**src/rtl/disp_pkg.sv**
```systemverilog
// disp_pkg: shared types and constants for the display frame sequencer.
//   state_t      - sequencer FSM states
//   GS_*         - game_status encodings from the game-logic block
//   FRAME_CNT_W  - width of the completed-frame counter
//   layer_w()    - layer index width for a given layer count (minimum 1)
package disp_pkg;

  typedef enum logic [2:0] {
    S_START  = 3'd0,
    S_HOLD   = 3'd1,
    S_ERASE  = 3'd2,
    S_UPDATE = 3'd3,
    S_DRAW   = 3'd4,
    S_END    = 3'd5
  } state_t;

  localparam logic [1:0] GS_START = 2'b00;
  localparam logic [1:0] GS_PLAY  = 2'b01;
  localparam logic [1:0] GS_OVER  = 2'b10;
  localparam logic [1:0] GS_PAUSE = 2'b11;

  localparam int FRAME_CNT_W = 16;

  function automatic int layer_w(input int n);
    return (n > 1) ? $clog2(n) : 1;
  endfunction

endpackage

```
**src/rtl/display_sequencer_if.sv**
```systemverilog
// display_sequencer_if: sync/status/done inputs and engine-control outputs
// of the display sequencer.
//   master - game logic / engines / testbench side (drives sync, status, dones)
//   slave  - sequencer side (drives engine enables, layer index, counters)
interface display_sequencer_if
  import disp_pkg::*;
#(
  parameter int NUM_LAYERS = 4,
  parameter int LW         = disp_pkg::layer_w(NUM_LAYERS)
);
  logic                   sync;
  logic [1:0]             game_status;
  logic [NUM_LAYERS-1:0]  bypass_erase;
  logic                   done_erase;
  logic                   done_draw;
  logic                   vga_en;
  logic                   draw_start;
  logic                   erase;
  logic                   update;
  logic                   draw;
  logic                   draw_end;
  logic [LW-1:0]          layer_idx;
  logic [FRAME_CNT_W-1:0] frame_cnt;
  logic                   overrun;
  logic                   wdog_timeout;

  modport master (
    output sync, game_status, bypass_erase, done_erase, done_draw,
    input  vga_en, draw_start, erase, update, draw, draw_end,
           layer_idx, frame_cnt, overrun, wdog_timeout
  );

  modport slave (
    input  sync, game_status, bypass_erase, done_erase, done_draw,
    output vga_en, draw_start, erase, update, draw, draw_end,
           layer_idx, frame_cnt, overrun, wdog_timeout
  );
endinterface

```
**src/rtl/disp_layer_sel.sv**
```systemverilog
// disp_layer_sel: combinational search for the lowest non-bypassed layer
// strictly above i_idx.
//   i_bypass - per-layer erase bypass mask
//   i_idx    - current layer index
//   o_next   - next layer to erase (valid when o_found)
//   o_found  - a non-bypassed layer exists above i_idx
module disp_layer_sel #(
  parameter int NUM_LAYERS = 4,
  parameter int LW         = 2
) (
  input  logic [NUM_LAYERS-1:0] i_bypass,
  input  logic [LW-1:0]         i_idx,
  output logic [LW-1:0]         o_next,
  output logic                  o_found
);

  // Walk downward so the lowest qualifying layer is the last one written.
  always_comb begin
    o_next  = '0;
    o_found = 1'b0;
    for (int i = NUM_LAYERS - 1; i >= 0; i--) begin
      if ((i > int'(i_idx)) && !i_bypass[i]) begin
        o_next  = i[LW-1:0];
        o_found = 1'b1;
      end
    end
  end

endmodule

```
**src/rtl/display_sequencer.sv**
```systemverilog
// display_sequencer: per-frame erase/update/draw sequencer for the VGA game
// display, with start/game-over screens, pause, frame decimation, a frame
// counter and overrun detection.
//   clk   - system clock
//   reset - asynchronous, active-high
//   bus   - display_sequencer_if.slave (sync, game_status, bypass_erase,
//           done_erase/done_draw in; engine enables, layer_idx, frame_cnt,
//           overrun, wdog_timeout out)
// Optional: define DISP_SEQ_WATCHDOG_EN to add a done-pulse watchdog that
// forces an advance after WDOG_CYCLES cycles in S_ERASE/S_DRAW.
//
// state    | meaning
// S_START  | start screen engine active
// S_HOLD   | idle between frames, waiting for (decimated) sync
// S_ERASE  | erasing layer layer_idx
// S_UPDATE | one-cycle game-state update, VGA write port released
// S_DRAW   | drawing layer layer_idx
// S_END    | game-over screen, waiting for restart
module display_sequencer
  import disp_pkg::*;
#(
  parameter int NUM_LAYERS  = 4,
  parameter int FRAME_DIV   = 1,
  parameter int WDOG_CYCLES = 65535
) (
  input logic                 clk,
  input logic                 reset,
  display_sequencer_if.slave  bus
);

  localparam int            LW         = layer_w(NUM_LAYERS);
  localparam logic [LW-1:0] LAYER_LAST = LW'(NUM_LAYERS - 1);
  localparam logic [7:0]    DIV_LAST   = 8'(FRAME_DIV - 1);

  state_t                 r_state;
  logic [LW-1:0]          r_layer_idx;
  logic [FRAME_CNT_W-1:0] r_frame_cnt;
  logic [7:0]             r_div;

  logic [LW-1:0] w_next_idx;
  logic          w_next_found;
  logic          w_waiting;
  logic          w_wdog_hit;
  logic          w_adv_erase;
  logic          w_adv_draw;

  disp_layer_sel #(
    .NUM_LAYERS (NUM_LAYERS),
    .LW         (LW)
  ) u_layer_sel (
    .i_bypass (bus.bypass_erase),
    .i_idx    (r_layer_idx),
    .o_next   (w_next_idx),
    .o_found  (w_next_found)
  );

  assign w_waiting   = (r_state == S_ERASE) || (r_state == S_DRAW);
  assign w_adv_erase = (r_state == S_ERASE) && (bus.done_erase || w_wdog_hit);
  assign w_adv_draw  = (r_state == S_DRAW)  && (bus.done_draw  || w_wdog_hit);

`ifdef DISP_SEQ_WATCHDOG_EN
  localparam int                WDOG_W    = $clog2(WDOG_CYCLES + 1);
  localparam logic [WDOG_W-1:0] WDOG_LAST = WDOG_W'(WDOG_CYCLES - 1);

  logic [WDOG_W-1:0] r_wdog;

  assign w_wdog_hit = w_waiting && (r_wdog == WDOG_LAST);

  // Any advance (real done or forced) restarts the count for the next layer.
  always_ff @(posedge clk or posedge reset) begin
    if (reset) begin
      r_wdog <= '0;
    end else if (!w_waiting || w_adv_erase || w_adv_draw) begin
      r_wdog <= '0;
    end else begin
      r_wdog <= r_wdog + WDOG_W'(1);
    end
  end
`else
  assign w_wdog_hit = 1'b0;
`endif

  always_ff @(posedge clk or posedge reset) begin
    if (reset) begin
      r_state     <= S_START;
      r_layer_idx <= '0;
      r_frame_cnt <= '0;
      r_div       <= '0;
    end else begin
      unique case (r_state)
        S_START: begin
          r_layer_idx <= '0;
          if (bus.game_status == GS_PLAY) r_state <= S_HOLD;
          else if (bus.game_status == GS_OVER) r_state <= S_END;
        end

        // layer_idx is 0 here, so the selector yields the lowest
        // non-bypassed layer above 0; layer 0 itself is tested directly.
        S_HOLD: begin
          if (bus.game_status == GS_START) begin
            r_state <= S_START;
          end else if (bus.game_status == GS_OVER) begin
            r_state <= S_END;
          end else if ((bus.game_status == GS_PLAY) && bus.sync) begin
            if (r_div == DIV_LAST) begin
              r_div <= '0;
              if (!bus.bypass_erase[0]) begin
                r_state     <= S_ERASE;
                r_layer_idx <= '0;
              end else if (w_next_found) begin
                r_state     <= S_ERASE;
                r_layer_idx <= w_next_idx;
              end else begin
                r_state     <= S_UPDATE;
                r_layer_idx <= '0;
              end
            end else begin
              r_div <= r_div + 8'd1;
            end
          end
        end

        S_ERASE: begin
          if (w_adv_erase) begin
            if (w_next_found) begin
              r_layer_idx <= w_next_idx;
            end else begin
              r_state     <= S_UPDATE;
              r_layer_idx <= '0;
            end
          end
        end

        // Pause still finishes the frame that is already under way.
        S_UPDATE: begin
          r_frame_cnt <= r_frame_cnt + FRAME_CNT_W'(1);
          r_layer_idx <= '0;
          if (bus.game_status == GS_START) r_state <= S_START;
          else if (bus.game_status == GS_OVER) r_state <= S_END;
          else r_state <= S_DRAW;
        end

        S_DRAW: begin
          if (w_adv_draw) begin
            if (r_layer_idx == LAYER_LAST) begin
              r_state     <= S_HOLD;
              r_layer_idx <= '0;
            end else begin
              r_layer_idx <= r_layer_idx + LW'(1);
            end
          end
        end

        S_END: begin
          if (bus.game_status == GS_START) r_state <= S_START;
        end

        default: begin
          r_state     <= S_START;
          r_layer_idx <= '0;
        end
      endcase
    end
  end

  assign bus.vga_en       = (r_state != S_UPDATE);
  assign bus.draw_start   = (r_state == S_START);
  assign bus.erase        = (r_state == S_ERASE);
  assign bus.update       = (r_state == S_UPDATE);
  assign bus.draw         = (r_state == S_DRAW);
  assign bus.draw_end     = (r_state == S_END);
  assign bus.layer_idx    = r_layer_idx;
  assign bus.frame_cnt    = r_frame_cnt;
  assign bus.overrun      = bus.sync &&
                            ((r_state == S_ERASE) || (r_state == S_UPDATE) ||
                             (r_state == S_DRAW));
  assign bus.wdog_timeout = w_wdog_hit;

endmodule

```
**src/flat_wrapper.sv**
```systemverilog
// flat-port wrapper written by rule: the top's interface ports become plain ports
module display_sequencer_flat import disp_pkg::*;
#(
  parameter int NUM_LAYERS  = 4,
  parameter int FRAME_DIV   = 1,
  parameter int WDOG_CYCLES = 65535
)
  (clk, reset, bus_sync, bus_game_status, bus_bypass_erase, bus_done_erase, bus_done_draw, bus_vga_en, bus_draw_start, bus_erase, bus_update, bus_draw, bus_draw_end, bus_layer_idx, bus_frame_cnt, bus_overrun, bus_wdog_timeout);
  display_sequencer_if #(.NUM_LAYERS(NUM_LAYERS)) bus_i ();
  input logic clk;
  input logic reset;
  input wire logic [$bits(bus_i.sync)-1:0] bus_sync;
  input wire logic [$bits(bus_i.game_status)-1:0] bus_game_status;
  input wire logic [$bits(bus_i.bypass_erase)-1:0] bus_bypass_erase;
  input wire logic [$bits(bus_i.done_erase)-1:0] bus_done_erase;
  input wire logic [$bits(bus_i.done_draw)-1:0] bus_done_draw;
  output wire logic [$bits(bus_i.vga_en)-1:0] bus_vga_en;
  output wire logic [$bits(bus_i.draw_start)-1:0] bus_draw_start;
  output wire logic [$bits(bus_i.erase)-1:0] bus_erase;
  output wire logic [$bits(bus_i.update)-1:0] bus_update;
  output wire logic [$bits(bus_i.draw)-1:0] bus_draw;
  output wire logic [$bits(bus_i.draw_end)-1:0] bus_draw_end;
  output wire logic [$bits(bus_i.layer_idx)-1:0] bus_layer_idx;
  output wire logic [$bits(bus_i.frame_cnt)-1:0] bus_frame_cnt;
  output wire logic [$bits(bus_i.overrun)-1:0] bus_overrun;
  output wire logic [$bits(bus_i.wdog_timeout)-1:0] bus_wdog_timeout;
  assign bus_i.sync = bus_sync;
  assign bus_i.game_status = bus_game_status;
  assign bus_i.bypass_erase = bus_bypass_erase;
  assign bus_i.done_erase = bus_done_erase;
  assign bus_i.done_draw = bus_done_draw;
  assign bus_vga_en = bus_i.vga_en;
  assign bus_draw_start = bus_i.draw_start;
  assign bus_erase = bus_i.erase;
  assign bus_update = bus_i.update;
  assign bus_draw = bus_i.draw;
  assign bus_draw_end = bus_i.draw_end;
  assign bus_layer_idx = bus_i.layer_idx;
  assign bus_frame_cnt = bus_i.frame_cnt;
  assign bus_overrun = bus_i.overrun;
  assign bus_wdog_timeout = bus_i.wdog_timeout;
  display_sequencer #(.NUM_LAYERS(NUM_LAYERS), .FRAME_DIV(FRAME_DIV), .WDOG_CYCLES(WDOG_CYCLES)) u_core (.clk(clk), .reset(reset), .bus(bus_i));
endmodule
```
**config.mk**
```make
export PLATFORM = asap7
export DESIGN_NAME = display_sequencer_flat
export DESIGN_NICKNAME = d
export VERILOG_FILES = /design/src/rtl/disp_pkg.sv /design/src/rtl/display_sequencer_if.sv /design/src/rtl/disp_layer_sel.sv /design/src/rtl/display_sequencer.sv /design/src/flat_wrapper.sv
export SDC_FILE = /design/constraint.sdc
export NUM_CORES = 1
export LEC_CHECK = 0
export ABC_AREA = 1
export BUFFER_PORTS_ARGS = -buffer_cell BUFx2_ASAP7_75t_R
export CELL_PAD_IN_SITES_DETAIL_PLACEMENT = 0
export CELL_PAD_IN_SITES_GLOBAL_PLACEMENT = 2
export CORE_MARGIN = 1
export CORE_UTILIZATION = 38
export CORNER = BC
export CTS_CLUSTER_SIZE = 10
export DETAILED_ROUTE_END_ITERATION = 7
export PLACE_DENSITY = 0.91
export SYNTH_ARGS = -nofsm -noshare
export SYNTH_HDL_FRONTEND = slang
export SYNTH_HIERARCHICAL = 1
export SYNTH_MINIMUM_KEEP_SIZE = 0
export SYNTH_SLANG_ARGS = --single-unit
```
**constraint.sdc**
```tcl
# times in ps, capacitances in fF
create_clock -name clk -period 290 [get_ports clk]
set_clock_uncertainty 5 [all_clocks]
set_input_delay 58 -clock clk [delete_from_list [all_inputs] [get_ports clk]]
set_output_delay 58 -clock clk [all_outputs]
set_load 10 [all_outputs]
```
## Word-level counts from Yosys, hierarchy flattened

Index checks and enable logic that the tools add are counted.

- Output and inout port bits: 26
- Bits of input ports: 11
- Word-level logic and storage cells: 85
- Flip-flop bits (word level): 29

- Reduce and logical (&&, ||, !) cells: 18
- Bitwise gates (word level): 3
- Order comparisons: 3
- $add $sub $neg: 3
- Eq/ne operators: 21
- Multiplexer cells: 33

Operators with widths:

| kind | number |
|---|---|
| two-way mux 3 bit | 13 |
| two-way mux 2 bit | 12 |
| case mux 3 bit (6 select lines) | 1 |
| adder 16 x 1 -> 16 bit (second input constant) | 1 |
| != test 2 x 1 -> 1 bit (second input constant) | 6 |
| adder 8 x 1 -> 8 bit (second input constant) | 1 |
| logical NOT 8 bit | 1 |
| two-way mux 8 bit | 1 |
| != test 4 x 1 -> 1 bit (second input constant) | 2 |
| case mux 2 bit (4 select lines) | 1 |
| AND reduction 8 bit | 1 |
| logical AND 1 bit | 7 |
| AND reduction 7 bit | 1 |
| == test 3 x 2 -> 1 bit (second input constant) | 2 |
| == test 3 bit (second input constant) | 2 |
| != test 2 bit (second input constant) | 3 |
| two-way mux 1 bit | 5 |
| == test 2 bit (second input constant) | 2 |
| greater-than comparator 2 bit (first input constant) | 2 |
| AND reduction 4 bit | 1 |
| == test 3 x 1 -> 1 bit (second input constant) | 1 |
| logical NOT 1 bit | 3 |
| logical NOT 3 bit | 1 |
| != test 3 x 1 -> 1 bit (second input constant) | 1 |
| 7 further kinds | 10 |

## Longest topological paths before layout

Gate-level depths: netlist of run 1.

- Depth after elaboration: 12
- Gate-level depth with buffers: 11
- Depth with buffers taken out: 11

## By module

Netlist of run 1, hierarchy kept.

Modules (own cells, without submodules):

| module | cells each | area each (µm²) | sequential area each (µm²) | instances |
|---|---|---|---|---|
| display_sequencer | 209 | 29.189 | 10.993 | 1 |
| disp_layer_sel | 11 | 1.268 | 0.000 | 1 |

## Worst setup path after synthesis of run 1

OpenSTA, ideal clock, no wires.

- Path type: register to register
- Start point: register u_core.r_layer_idx[1] (netlist: u_core/bus.layer_idx[1])
- End point: register u_core.r_state[1]
- Library setup time: 15.3 ps
- Slack: 46.8 ps
- Clock period less this slack: 243.2 ps
- Arrival: 222.9 ps
- Required time: 269.7 ps
- Stages on the path, launching flop included: 12
- Buffers on the path: 0
- Path through: DFFASRHQNx1 INVx1 AOI21x1 NOR2x2 NAND2x2 INVx1 NOR2x1 NOR2x1 NAND2x1 NOR2x1 NAND2x1 AOI21x1

- Cells in the longest elaborated chain, start to end: 7
- Elaborated cells between the ends (all ways): 13
- Those cells by class: order compare: 3; eq/ne: 3; mux: 3; reduce/logical: 4

Ends and longest elaborated chain:

| item | RTL line | source |
|---|---|---|
| start, declared | display_sequencer.sv:36 | `logic [LW-1:0] r_layer_idx;` |
| start signal, assigned | display_sequencer.sv:112 | `r_layer_idx <= w_next_idx;` |
| start signal, assigned | display_sequencer.sv:126 | `r_layer_idx <= w_next_idx;` |
| start signal, assigned | display_sequencer.sv:149 | `r_layer_idx <= r_layer_idx + LW'(1);` |
| greater-than comparator 2 bit | disp_layer_sel.sv:22 | `if ((i > int'(i_idx)) && !i_bypass[i]) begin` |
| logical AND 1 bit | disp_layer_sel.sv:22 |  |
| two-way mux 1 bit (2 in series) | disp_layer_sel.sv:22 |  |
| two-way mux 1 bit (*) | disp_layer_sel.sv:22 |  |
| via u_core.w_next_found | display_sequencer.sv:41 | `logic w_next_found;` |
| != test 2 bit (no source line) (*) | - |  |
| AND reduction 8 bit (no source line) (*) | - |  |
| end signal, assigned | display_sequencer.sv:85 | `r_state <= S_START;` |
| end signal, assigned | display_sequencer.sv:93 | `if (bus.game_status == GS_PLAY) r_state <= S_HOLD;` |
| end signal, assigned | display_sequencer.sv:94 | `else if (bus.game_status == GS_OVER) r_state <= S_END;` |
| end, declared | display_sequencer.sv:35 | `state_t r_state;` |

The timed path passes the listed nets; every way through them passes the cells marked *.
A chain may end at the register's enable or synchronous reset.

## Final worst setup path of run 1

- Start point: register u_core.r_state[2]
- End point: output port bus_update

- Cells in the longest elaborated chain, start to end: 1

Ends and longest elaborated chain:

| item | RTL line | source |
|---|---|---|
| == test 3 x 2 -> 1 bit | display_sequencer.sv:169 | `assign bus.update = (r_state == S_UPDATE);` |
| end, declared | flat_wrapper.sv:20 | `output wire logic [$bits(bus_i.update)-1:0] bus_update;` |

Every way passes these cells.

==> results of run 1 <==
==> flip-flops by register name (all words and copies together) (netlist names) <==
| register | cells |
|---|---|
| u_core/bus.frame_cnt | 16 |
| u_core/bus.layer_idx | 2 |
| u_core/r_div | 8 |
| u_core/r_state | 3 |
==> cell families after synthesis <==
family                 count (synthesis)
AO/OA/AOI/OAI                         29
XOR/XNOR                              17
buffers and inverters                 47
flip-flops                            29
other                                  2
AND/OR/NAND/NOR                       96
==> path summary, 6_finish.rpt <==
check	to	cells after the start
max reg2reg	u_core/bus.frame_cnt[4]$_DFFE_PP0P_	8
max	bus_update	5
min in group asynchronous	u_core/bus.frame_cnt[13]$_DFFE_PP0P_	2
min reg2reg	u_core/bus.frame_cnt[14]$_DFFE_PP0P_	1
max in group asynchronous	u_core/r_div[2]$_DFFE_PP0P_	2
min	u_core/bus.frame_cnt[14]$_DFFE_PP0P_	1
==> cell type report <==
| type | count | area, um2 |
|---|---|---|
| Fill cell | 423 | 40.6 |
| Clock buffer | 8 | 0.904 |
| Sequential cell | 29 | 11.0 |
| Timing Repair Buffer | 36 | 2.64 |
| Multi-Input combinational cell | 142 | 16.2 |
| Inverter | 43 | 2.48 |
| Tap cell | 64 | 1.87 |
| Tie cell | 30 | 1.31 |
==> power groups by stage <==
| stage | Combinational (uW) | Clock [uW] | Sequential, uW |
|---|---|---|---|
| detailed placement | 503 | 0 | 213 |
| global placement | 502 | 0 | 213 |
| global route | 520 | 134 | 212 |
| finish | 500 | 128 | 209 |
| CTS | 504 | 129 | 210 |
| floorplan | 473 | 0 | 196 |
==> Yosys cell counts (all sizes together) (4+ instances only) <==
cell / n
NAND2: 39
NOR2: 28
BUF: 4
INV: 42
DFFASRHQN: 29
AND3: 8
AOI21: 7
XOR2: 16
OA21: 5
OAI21: 9
NOR3: 5
AND2: 5
AO21: 8
NAND3: 9
==> per-layer routing <==
metal  vias up  track usage, %
M1         766               -
M2        1043            11.6
M3          67            9.73
M4          26            1.93
M5           0            1.79
M6           0               0
M7           -               0
==> stage by stage <==
| stage | util [%] | hold slack (ps) | power, uW | setup WS (ps) |
|---|---|---|---|---|
| 6_report | 47.3 | 36.5 | 837 | 17.0 |
| 4_1_cts | 47.3 | 37.0 | 843 | 17.4 |
| 5_1_grt | 47.3 | 38.0 | 866 | 9.75 |
| 3_3_place_gp | 46.1 | 36.3 | 715 | 61.2 |
| 2_1_floorplan | - | 35.1 | 670 | 46.8 |
| 3_5_place_dp | 46.1 | 36.8 | 716 | 62.2 |
==> critical path, cell delays in order (launching register included) <==
cell and delay, ps:
DFFASRHQNx1 78, INVx8 15, NOR2x2 16, NAND2x2 22
INVx6 9, BUFx2 26
==> flow_summary.toml, run 1 <==
[status]
outcome = "complete, no violations"

[worst_hold_path]
worstHoldStart = "u_core/bus.frame_cnt[14]$_DFFE_PP0P_"
min_path_type = "reg2reg"

[cts]
cts_resized = 0
cts_tree = "built"
clk_pin_slew_ps = 23
cts_made_buffers = 5
clkSinkCount = 29
cts-root-buf = "BUFx2"
clockBufferDepth = 2
clkLatencyLatePin_ps = 37
postCtsSetupBuffers = 0
cts_max_level = 2
ctsHoldBuffers = 0

[sta]
fin_tns_setup_ps = 0
fmax_mhz = 3660
finalCritPeriodShare_pct = 94.1
rsz0062_at_grt = "false"
relSlewSlack_pct = 43.7
worstMarginPinSlew_ps = 180
drv_slew = 0
post-route-min-period_ps = 273
setup_violations = 0
hold_viol = 0

[placed_design]
port_buffers = 35
dp.final_hpwl_um = 392
gp_congestion = 0.542
dp_cells = 344
dpl-instance-area_um2 = 35.5

[run]
drv_cap = 0

[power_and_ir_drop]
peakVddDrop_mv = 3.89
switching_power_uw = 441
p_sw_share_pct = 52.7
combPwrFrac_pct = 59.8
clockPowerShare_pct = 15.2
p_leak_uw = 0.0186
internal_power_uw = 396
power_density_nw_per_um2 = 23000
power.sequential.fraction_pct = 25.0

[logic_synthesis]
synth_xor_area_share_pct = 9.05
synth-compound-area-share_pct = 10.1
yosysTopAreaCellShare_pct = 36.1
async_flop_share_pct = 100
synth_comb_area_leader = "simple AND/OR/NAND/NOR gates"
synth_seq_area_share_pct = 36.1
synth_warnings = 34
yosysTopAreaCell = "DFFASRHQNx1"
synth_flop_cell = "DFFASRHQNx1"
ys_seq_elements = 29
syn_area_um2 = 30.5
synth_cell_types = 28
syn_avg_cell_area_um2 = 0.138
synth_fa_ha_area_share_pct = 0
syn_inst = 220
ys_top_cells_by_area = "DFFASRHQNx1 (36%), NAND2x1 (9.5%), XOR2x2 (7.4%)"
synthSimpleGateAreaFrac_pct = 34.1

[critical_path]
arrival_ps = 210
rr_startpoint = "u_core/r_state[2]$_DFFE_PP0P_"
end_kind = "output pin"
crit_type = "reg2out"
cp.required_ps = 227
crit_fanout = 6
ff2ff_setup_slack_ps = 54
worst_setup_path_start_kind = "flip-flop"
startpoint = "u_core/r_state[2]$_DFFE_PP0P_"

[global_route]
grt_usage_pct = 5.11
global_route.overflow_total = 0
grt_pass1_vias = 1823
grt_max_degree = 30
grt_pass1_wl_um = 801

[floorplanning]
pin_count = 37
core_area_um2 = 77.0
dieArea_um2 = 120
die_w_um = 11.0
die_h_um = 11.0
start_util_pct = 39.6
rows = 32

[routing]
totalWireLength_um = 476
m3_length_um = 231
first_iter_violations = 24
viasPerCell = 5.40
first_pass_iters = 2
top_layer = "M5"
wl_per_cell_um = 1.35
drc_errors = 0
vias = 1902
wl_m2_um = 198
antenna_left = 0
wl_m4_um = 28

[cells_and_area]
diodes = 0
layout_common_cells = "BUFx2 (41), INVx1 (39), NAND2x1 (33)"
drive_gt1_share_pct = 30.6
instances_no_fill = 352
num-nets-final = 298
fin_area_um2 = 36.4
mostFrequentLayoutCell = "BUFx2"
syn_to_final_growth_pct = 19.6
Power figures use the tool's default switching activity.
==> inputs of run 2 (changes only) <==
--- a/config.mk
+++ b/config.mk
@@ -14,7 +14,7 @@
 export CORNER = BC
 export CTS_CLUSTER_SIZE = 10
 export DETAILED_ROUTE_END_ITERATION = 7
-export PLACE_DENSITY = 0.91
+export PLACE_DENSITY_LB_ADDON = 0.1
 export SYNTH_ARGS = -nofsm -noshare
 export SYNTH_HDL_FRONTEND = slang
 export SYNTH_HIERARCHICAL = 1
==> run 2 against run 1 <==
Compared with the run above: combinational power barely moved; setup slack improved by 3.2 ps; sequential power about the same; sequential cell count unchanged; cell area down 0.88%; final cell count unchanged.
==> flow_summary.toml, run 2 (synthesis gave the netlist of run 1 again) <==
[routing]
first_pass_iters = 3
wl_m4_um = 23
viasPerCell = 5.23
wl_m2_um = 194
m3_length_um = 224
antenna_left = 0
wl_per_cell_um = 1.30
totalWireLength_um = 459
drc_errors = 0
vias = 1841
first_iter_violations = 59

[power_and_ir_drop]
power.sequential.fraction_pct = 26.4
internal_power_uw = 359
p_sw_share_pct = 54.8
switching_power_uw = 435
combPwrFrac_pct = 62.9
p_leak_uw = 0.0182
clockPowerShare_pct = 10.7
power_density_nw_per_um2 = 22000
peakVddDrop_mv = 4.13
total_power_uw = 793

[global_route]
grt_usage_pct = 5.09
global_route.overflow_total = 0
grt_pass1_wl_um = 792
grt_max_degree = 30
grt_pass1_vias = 1791

[sta]
fmax_mhz = 3710
setup_violations = 0
hold_viol = 0
post-route-min-period_ps = 270
finalCritPeriodShare_pct = 93.1
worstMarginPinSlew_ps = 181
drv_slew = 0
fin_tns_setup_ps = 0
fin_ws_ps = 20.2
relSlewSlack_pct = 43.4
rsz0062_at_grt = "false"

[placed_design]
dpl-instance-area_um2 = 35.5
port_buffers = 35
place_ws_ps = 60.4
dp.final_hpwl_um = 388
gp_congestion = 0.517

[cts]
cts_resized = 0
cts_made_buffers = 5
ctsHoldBuffers = 0
clockBufferDepth = 2
cts-root-buf = "BUFx2"
cts_tree = "built"
clkSinkCount = 29
cts_max_level = 2
postCtsSetupBuffers = 0
clkLatencyLatePin_ps = 36
clk_pin_slew_ps = 19

[floorplanning]
die_h_um = 11.0
rows = 32
pin_count = 37
start_util_pct = 39.6
core_area_um2 = 77.0
dieArea_um2 = 120
die_w_um = 11.0

[critical_path]
worst_setup_path_start_kind = "flip-flop"
crit_chain = "INVx8, NOR2x2, NAND2x2, INVx6, BUFx2"
max_stage_delay_ps = 78
crit_fanout = 6
arrival_ps = 207
end_kind = "output pin"
critPathSlowestCell = "DFFASRHQNx1"
cp.required_ps = 227
crit_type = "reg2out"

[cells_and_area]
drive_gt1_share_pct = 30.6
layout_common_cells = "BUFx2 (43), INVx1 (39), NAND2x1 (33)"
post-route-util_pct = 46.9
num-nets-final = 298
largest_reg_flops = 16
mostFrequentLayoutCell = "BUFx2"
syn_to_final_growth_pct = 18.5
diodes = 0
fin_area_um2 = 36.1

[run]
drv_cap = 0

[status]
outcome = "complete, no violations"

[worst_hold_path]
min_path_type = "reg2reg"
## run 2: cell types whose count changed in the layout (fill, tap and decap cells not counted)
| cell | before | now |
|---|---|---|
| BUFx12 | 2 | 0 |
| BUFx2 | 41 | 43 |
## run 2: final timing paths
path	from	endpoint	slack (ps)	cells after the start
worst min-delay path	u_core/bus.frame_cnt[14]$_DFFE_PP0P_	u_core/bus.frame_cnt[14]$_DFFE_PP0P_	36	1
min in group asynchronous	reset	u_core/r_div[1]$_DFFE_PP0P_	59	2
max in group asynchronous	reset	u_core/bus.frame_cnt[8]$_DFFE_PP0P_	192	2
worst max register to register	u_core/r_state[2]$_DFFE_PP0P_	u_core/bus.frame_cnt[4]$_DFFE_PP0P_	58	8
worst min register to register	u_core/bus.frame_cnt[14]$_DFFE_PP0P_	u_core/bus.frame_cnt[14]$_DFFE_PP0P_	36	1
worst max-delay path	u_core/r_state[2]$_DFFE_PP0P_	bus_update	20	5
## run 2: per-stage QoR
| stage | hold slack, ps | instances |
|---|---|---|
| floorplan | 35.1 | 248 |
| global placement | 36.5 | 344 |
| detailed placement | 36.7 | 344 |
| CTS | 36.8 | 352 |
| global route | 38.4 | 352 |
| finish | 36.3 | 352 |
## run 2: area by class of cell
cell class | instances | area, um2
tap | 64 | 1.87
tie | 30 | 1.31
sequential | 29 | 11.0
clock buffer | 8 | 0.583
fill | 432 | 40.9
inverter | 43 | 2.48
multi-input combinational | 142 | 16.2
timing repair buffer | 36 | 2.64
## run 2: power by group through the flow
stage,Clock (uW),Sequential [uW],Combinational (uW)
after floorplan,0,196,473
after global placement,0,214,505
after detailed placement,0,214,502
after CTS,88.0,210,503
after global routing,93.1,213,521
final,85.2,209,499
## run 2: worst max-delay path: cells and delay by family (launching register included)
| kind | cells | cell delay, ps |
|---|---|---|
| and+or+nand+nor | 2 | 39 |
| buffers and inverters | 3 | 50 |
| DFF | 1 | 78 |
## run 2: layer usage
layer / global-route usage, % / share of wire, %
M2: 11.6 / 42
M3: 9.81 / 49
M4: 1.73 / 5.0
M5: 1.76 / 3.5
M6: 0 / 0
M7: 0 / 0
==> inputs of run 3 (changes only) <==
--- a/config.mk
+++ b/config.mk
@@ -14,6 +14,7 @@
 export CORNER = BC
 export CTS_CLUSTER_SIZE = 10
 export DETAILED_ROUTE_END_ITERATION = 7
+export MAX_ROUTING_LAYER = M5
 export PLACE_DENSITY_LB_ADDON = 0.1
 export SYNTH_ARGS = -nofsm -noshare
 export SYNTH_HDL_FRONTEND = slang
==> run 3 against run 2 <==
Compared with the run above: cell area unchanged; sequential cell count unchanged; final cell count unchanged; critical endpoint unchanged; largest power group unchanged.
==> flow_summary.toml, run 3 (synthesis gave the netlist of run 1 again) <==
[placed_design]
gp_congestion = 0.526
dp.final_hpwl_um = 390
port_buffers = 35
dp_cells = 344
dpl-instance-area_um2 = 35.5

[power_and_ir_drop]
peakVddDrop_mv = 3.95
power_density_nw_per_um2 = 22100
p_leak_uw = 0.0182
total_power_uw = 797

[routing]
wl_m2_um = 206
wl_per_cell_um = 1.35
wl_m4_um = 26
antenna_left = 0
first_iter_violations = 33
drc_errors = 0
totalWireLength_um = 476
viasPerCell = 5.39
vias = 1896
m3_length_um = 226
first_pass_iters = 3

[critical_path]
ff2ff_setup_slack_ps = 56
end_kind = "output pin"
arrival_ps = 209
cp_top_family = "flip-flops"
crit_type = "reg2out"
crit_fanout = 6
max_stage_delay_ps = 78
cp.required_ps = 227
crit_chain = "INVx8, NOR2x2, NAND2x2, INVx6, BUFx2"
reg2reg_depth = 8
rr_startpoint = "u_core/r_state[2]$_DFFE_PP0P_"
cp_num_buf_inv = 3
r2r-end = "u_core/bus.frame_cnt[4]$_DFFE_PP0P_"
critPathSlowestCell = "DFFASRHQNx1"
worst_setup_path_start_kind = "flip-flop"

[worst_hold_path]
worstHoldStart = "u_core/bus.frame_cnt[14]$_DFFE_PP0P_"
min_path_type = "reg2reg"
min_path_cells = 1
min_to = "u_core/bus.frame_cnt[14]$_DFFE_PP0P_"

[global_route]
grt_pass1_vias = 1760
grt_usage_pct = 6.76
grt_pass1_wl_um = 817
global_route.overflow_total = 0
grt_max_degree = 30

[floorplanning]
dieArea_um2 = 120
core_area_um2 = 77.0
start_util_pct = 39.6
die_w_um = 11.0
rows = 32
die_h_um = 11.0
pin_count = 37

[sta]
hold_viol = 0
setup_violations = 0
rsz0062_at_grt = "false"
drv_slew = 0
post-route-min-period_ps = 272
fin_tns_setup_ps = 0
finalCritPeriodShare_pct = 93.7
worstMarginPinSlew_ps = 184
relSlewSlack_pct = 42.4
fmax_mhz = 3680

[cts]
cts_max_level = 2
ctsHoldBuffers = 0
cts_resized = 0
postCtsSetupBuffers = 0
cts-root-buf = "BUFx2"
cts_tree = "built"
clk_pin_slew_ps = 19
clkLatencyLatePin_ps = 36
cts_made_buffers = 5
clkSinkCount = 29
clockBufferDepth = 2

[cells_and_area]
regArea_um2 = 11.0
largest_reg_flops = 16
multi_input_area_um2 = 16.2
num-nets-final = 298
nFillCells = 454
instances_no_fill = 352
layout_common_cells = "BUFx2 (43), INVx1 (39), NAND2x1 (33)"
drive_gt1_share_pct = 30.6
diodes = 0
mostFrequentLayoutCell = "BUFx2"
syn_to_final_growth_pct = 18.5
fin_area_um2 = 36.1

[status]
outcome = "complete, no violations"

[run]
drv_cap = 0
run 3: where the power goes:
part | switching (uW) | total [uW] | internal, uW
sequential | 50.4 | 209 | 159
combinational | 338 | 502 | 163
clock | 49.6 | 85.9 | 36.2
total | 438 | 797 | 359
run 3: worst reg2reg max path: cells and delay by family (launching register included):
kind / cells / stage delay [ps]
xor gates and xnor gates: 1 / 26
buffers and inverters: 2 / 27
DFF: 1 / 78
and+or+nand+nor: 5 / 85
run 3: area by class of cell:
cell class              count  area share (%)
flip-flops and latches     29            30.5
repair buffers             36            7.31
multi-input cells         142            45.0
well taps                  64            5.17
clock buffers               8            1.62
inverters                  43            6.87
tie cells                  30            3.63
run 3: how the worst max path moves through the flow:
stage,start,endpoint,cells after the start
global placement,u_core/r_state[2]$_DFFE_PP0P_,u_core/bus.frame_cnt[4]$_DFFE_PP0P_,8
CTS,u_core/r_state[2]$_DFFE_PP0P_,bus_update,5
finish,u_core/r_state[2]$_DFFE_PP0P_,bus_update,5
global route,u_core/r_state[2]$_DFFE_PP0P_,bus_update,5
floorplan,u_core/bus.layer_idx[1]$_DFFE_PP0P_,u_core/r_state[1]$_DFFE_PP0P_,11
detailed placement,u_core/r_state[2]$_DFFE_PP0P_,u_core/bus.frame_cnt[4]$_DFFE_PP0P_,8
run 3: metal layers:
metal,up-vias,global-route usage [%],share of wire [%]
M1,765,-,-
M2,1029,12.5,43
M3,72,9.53,47
M4,30,1.69,5.5
M5,0,1.79,3.6
M6,0,-,0
M7,-,-,0
run 3: through the flow:
step	worst slack (ps)	hold slack [ps]	util (%)
floorplan	46.8	35.1	-
global placement	59.9	36.5	46.1
detailed placement	59.0	36.5	46.1
CTS	16.4	36.6	46.9
global route	8.77	38.5	46.9
finish	18.3	36.2	46.9
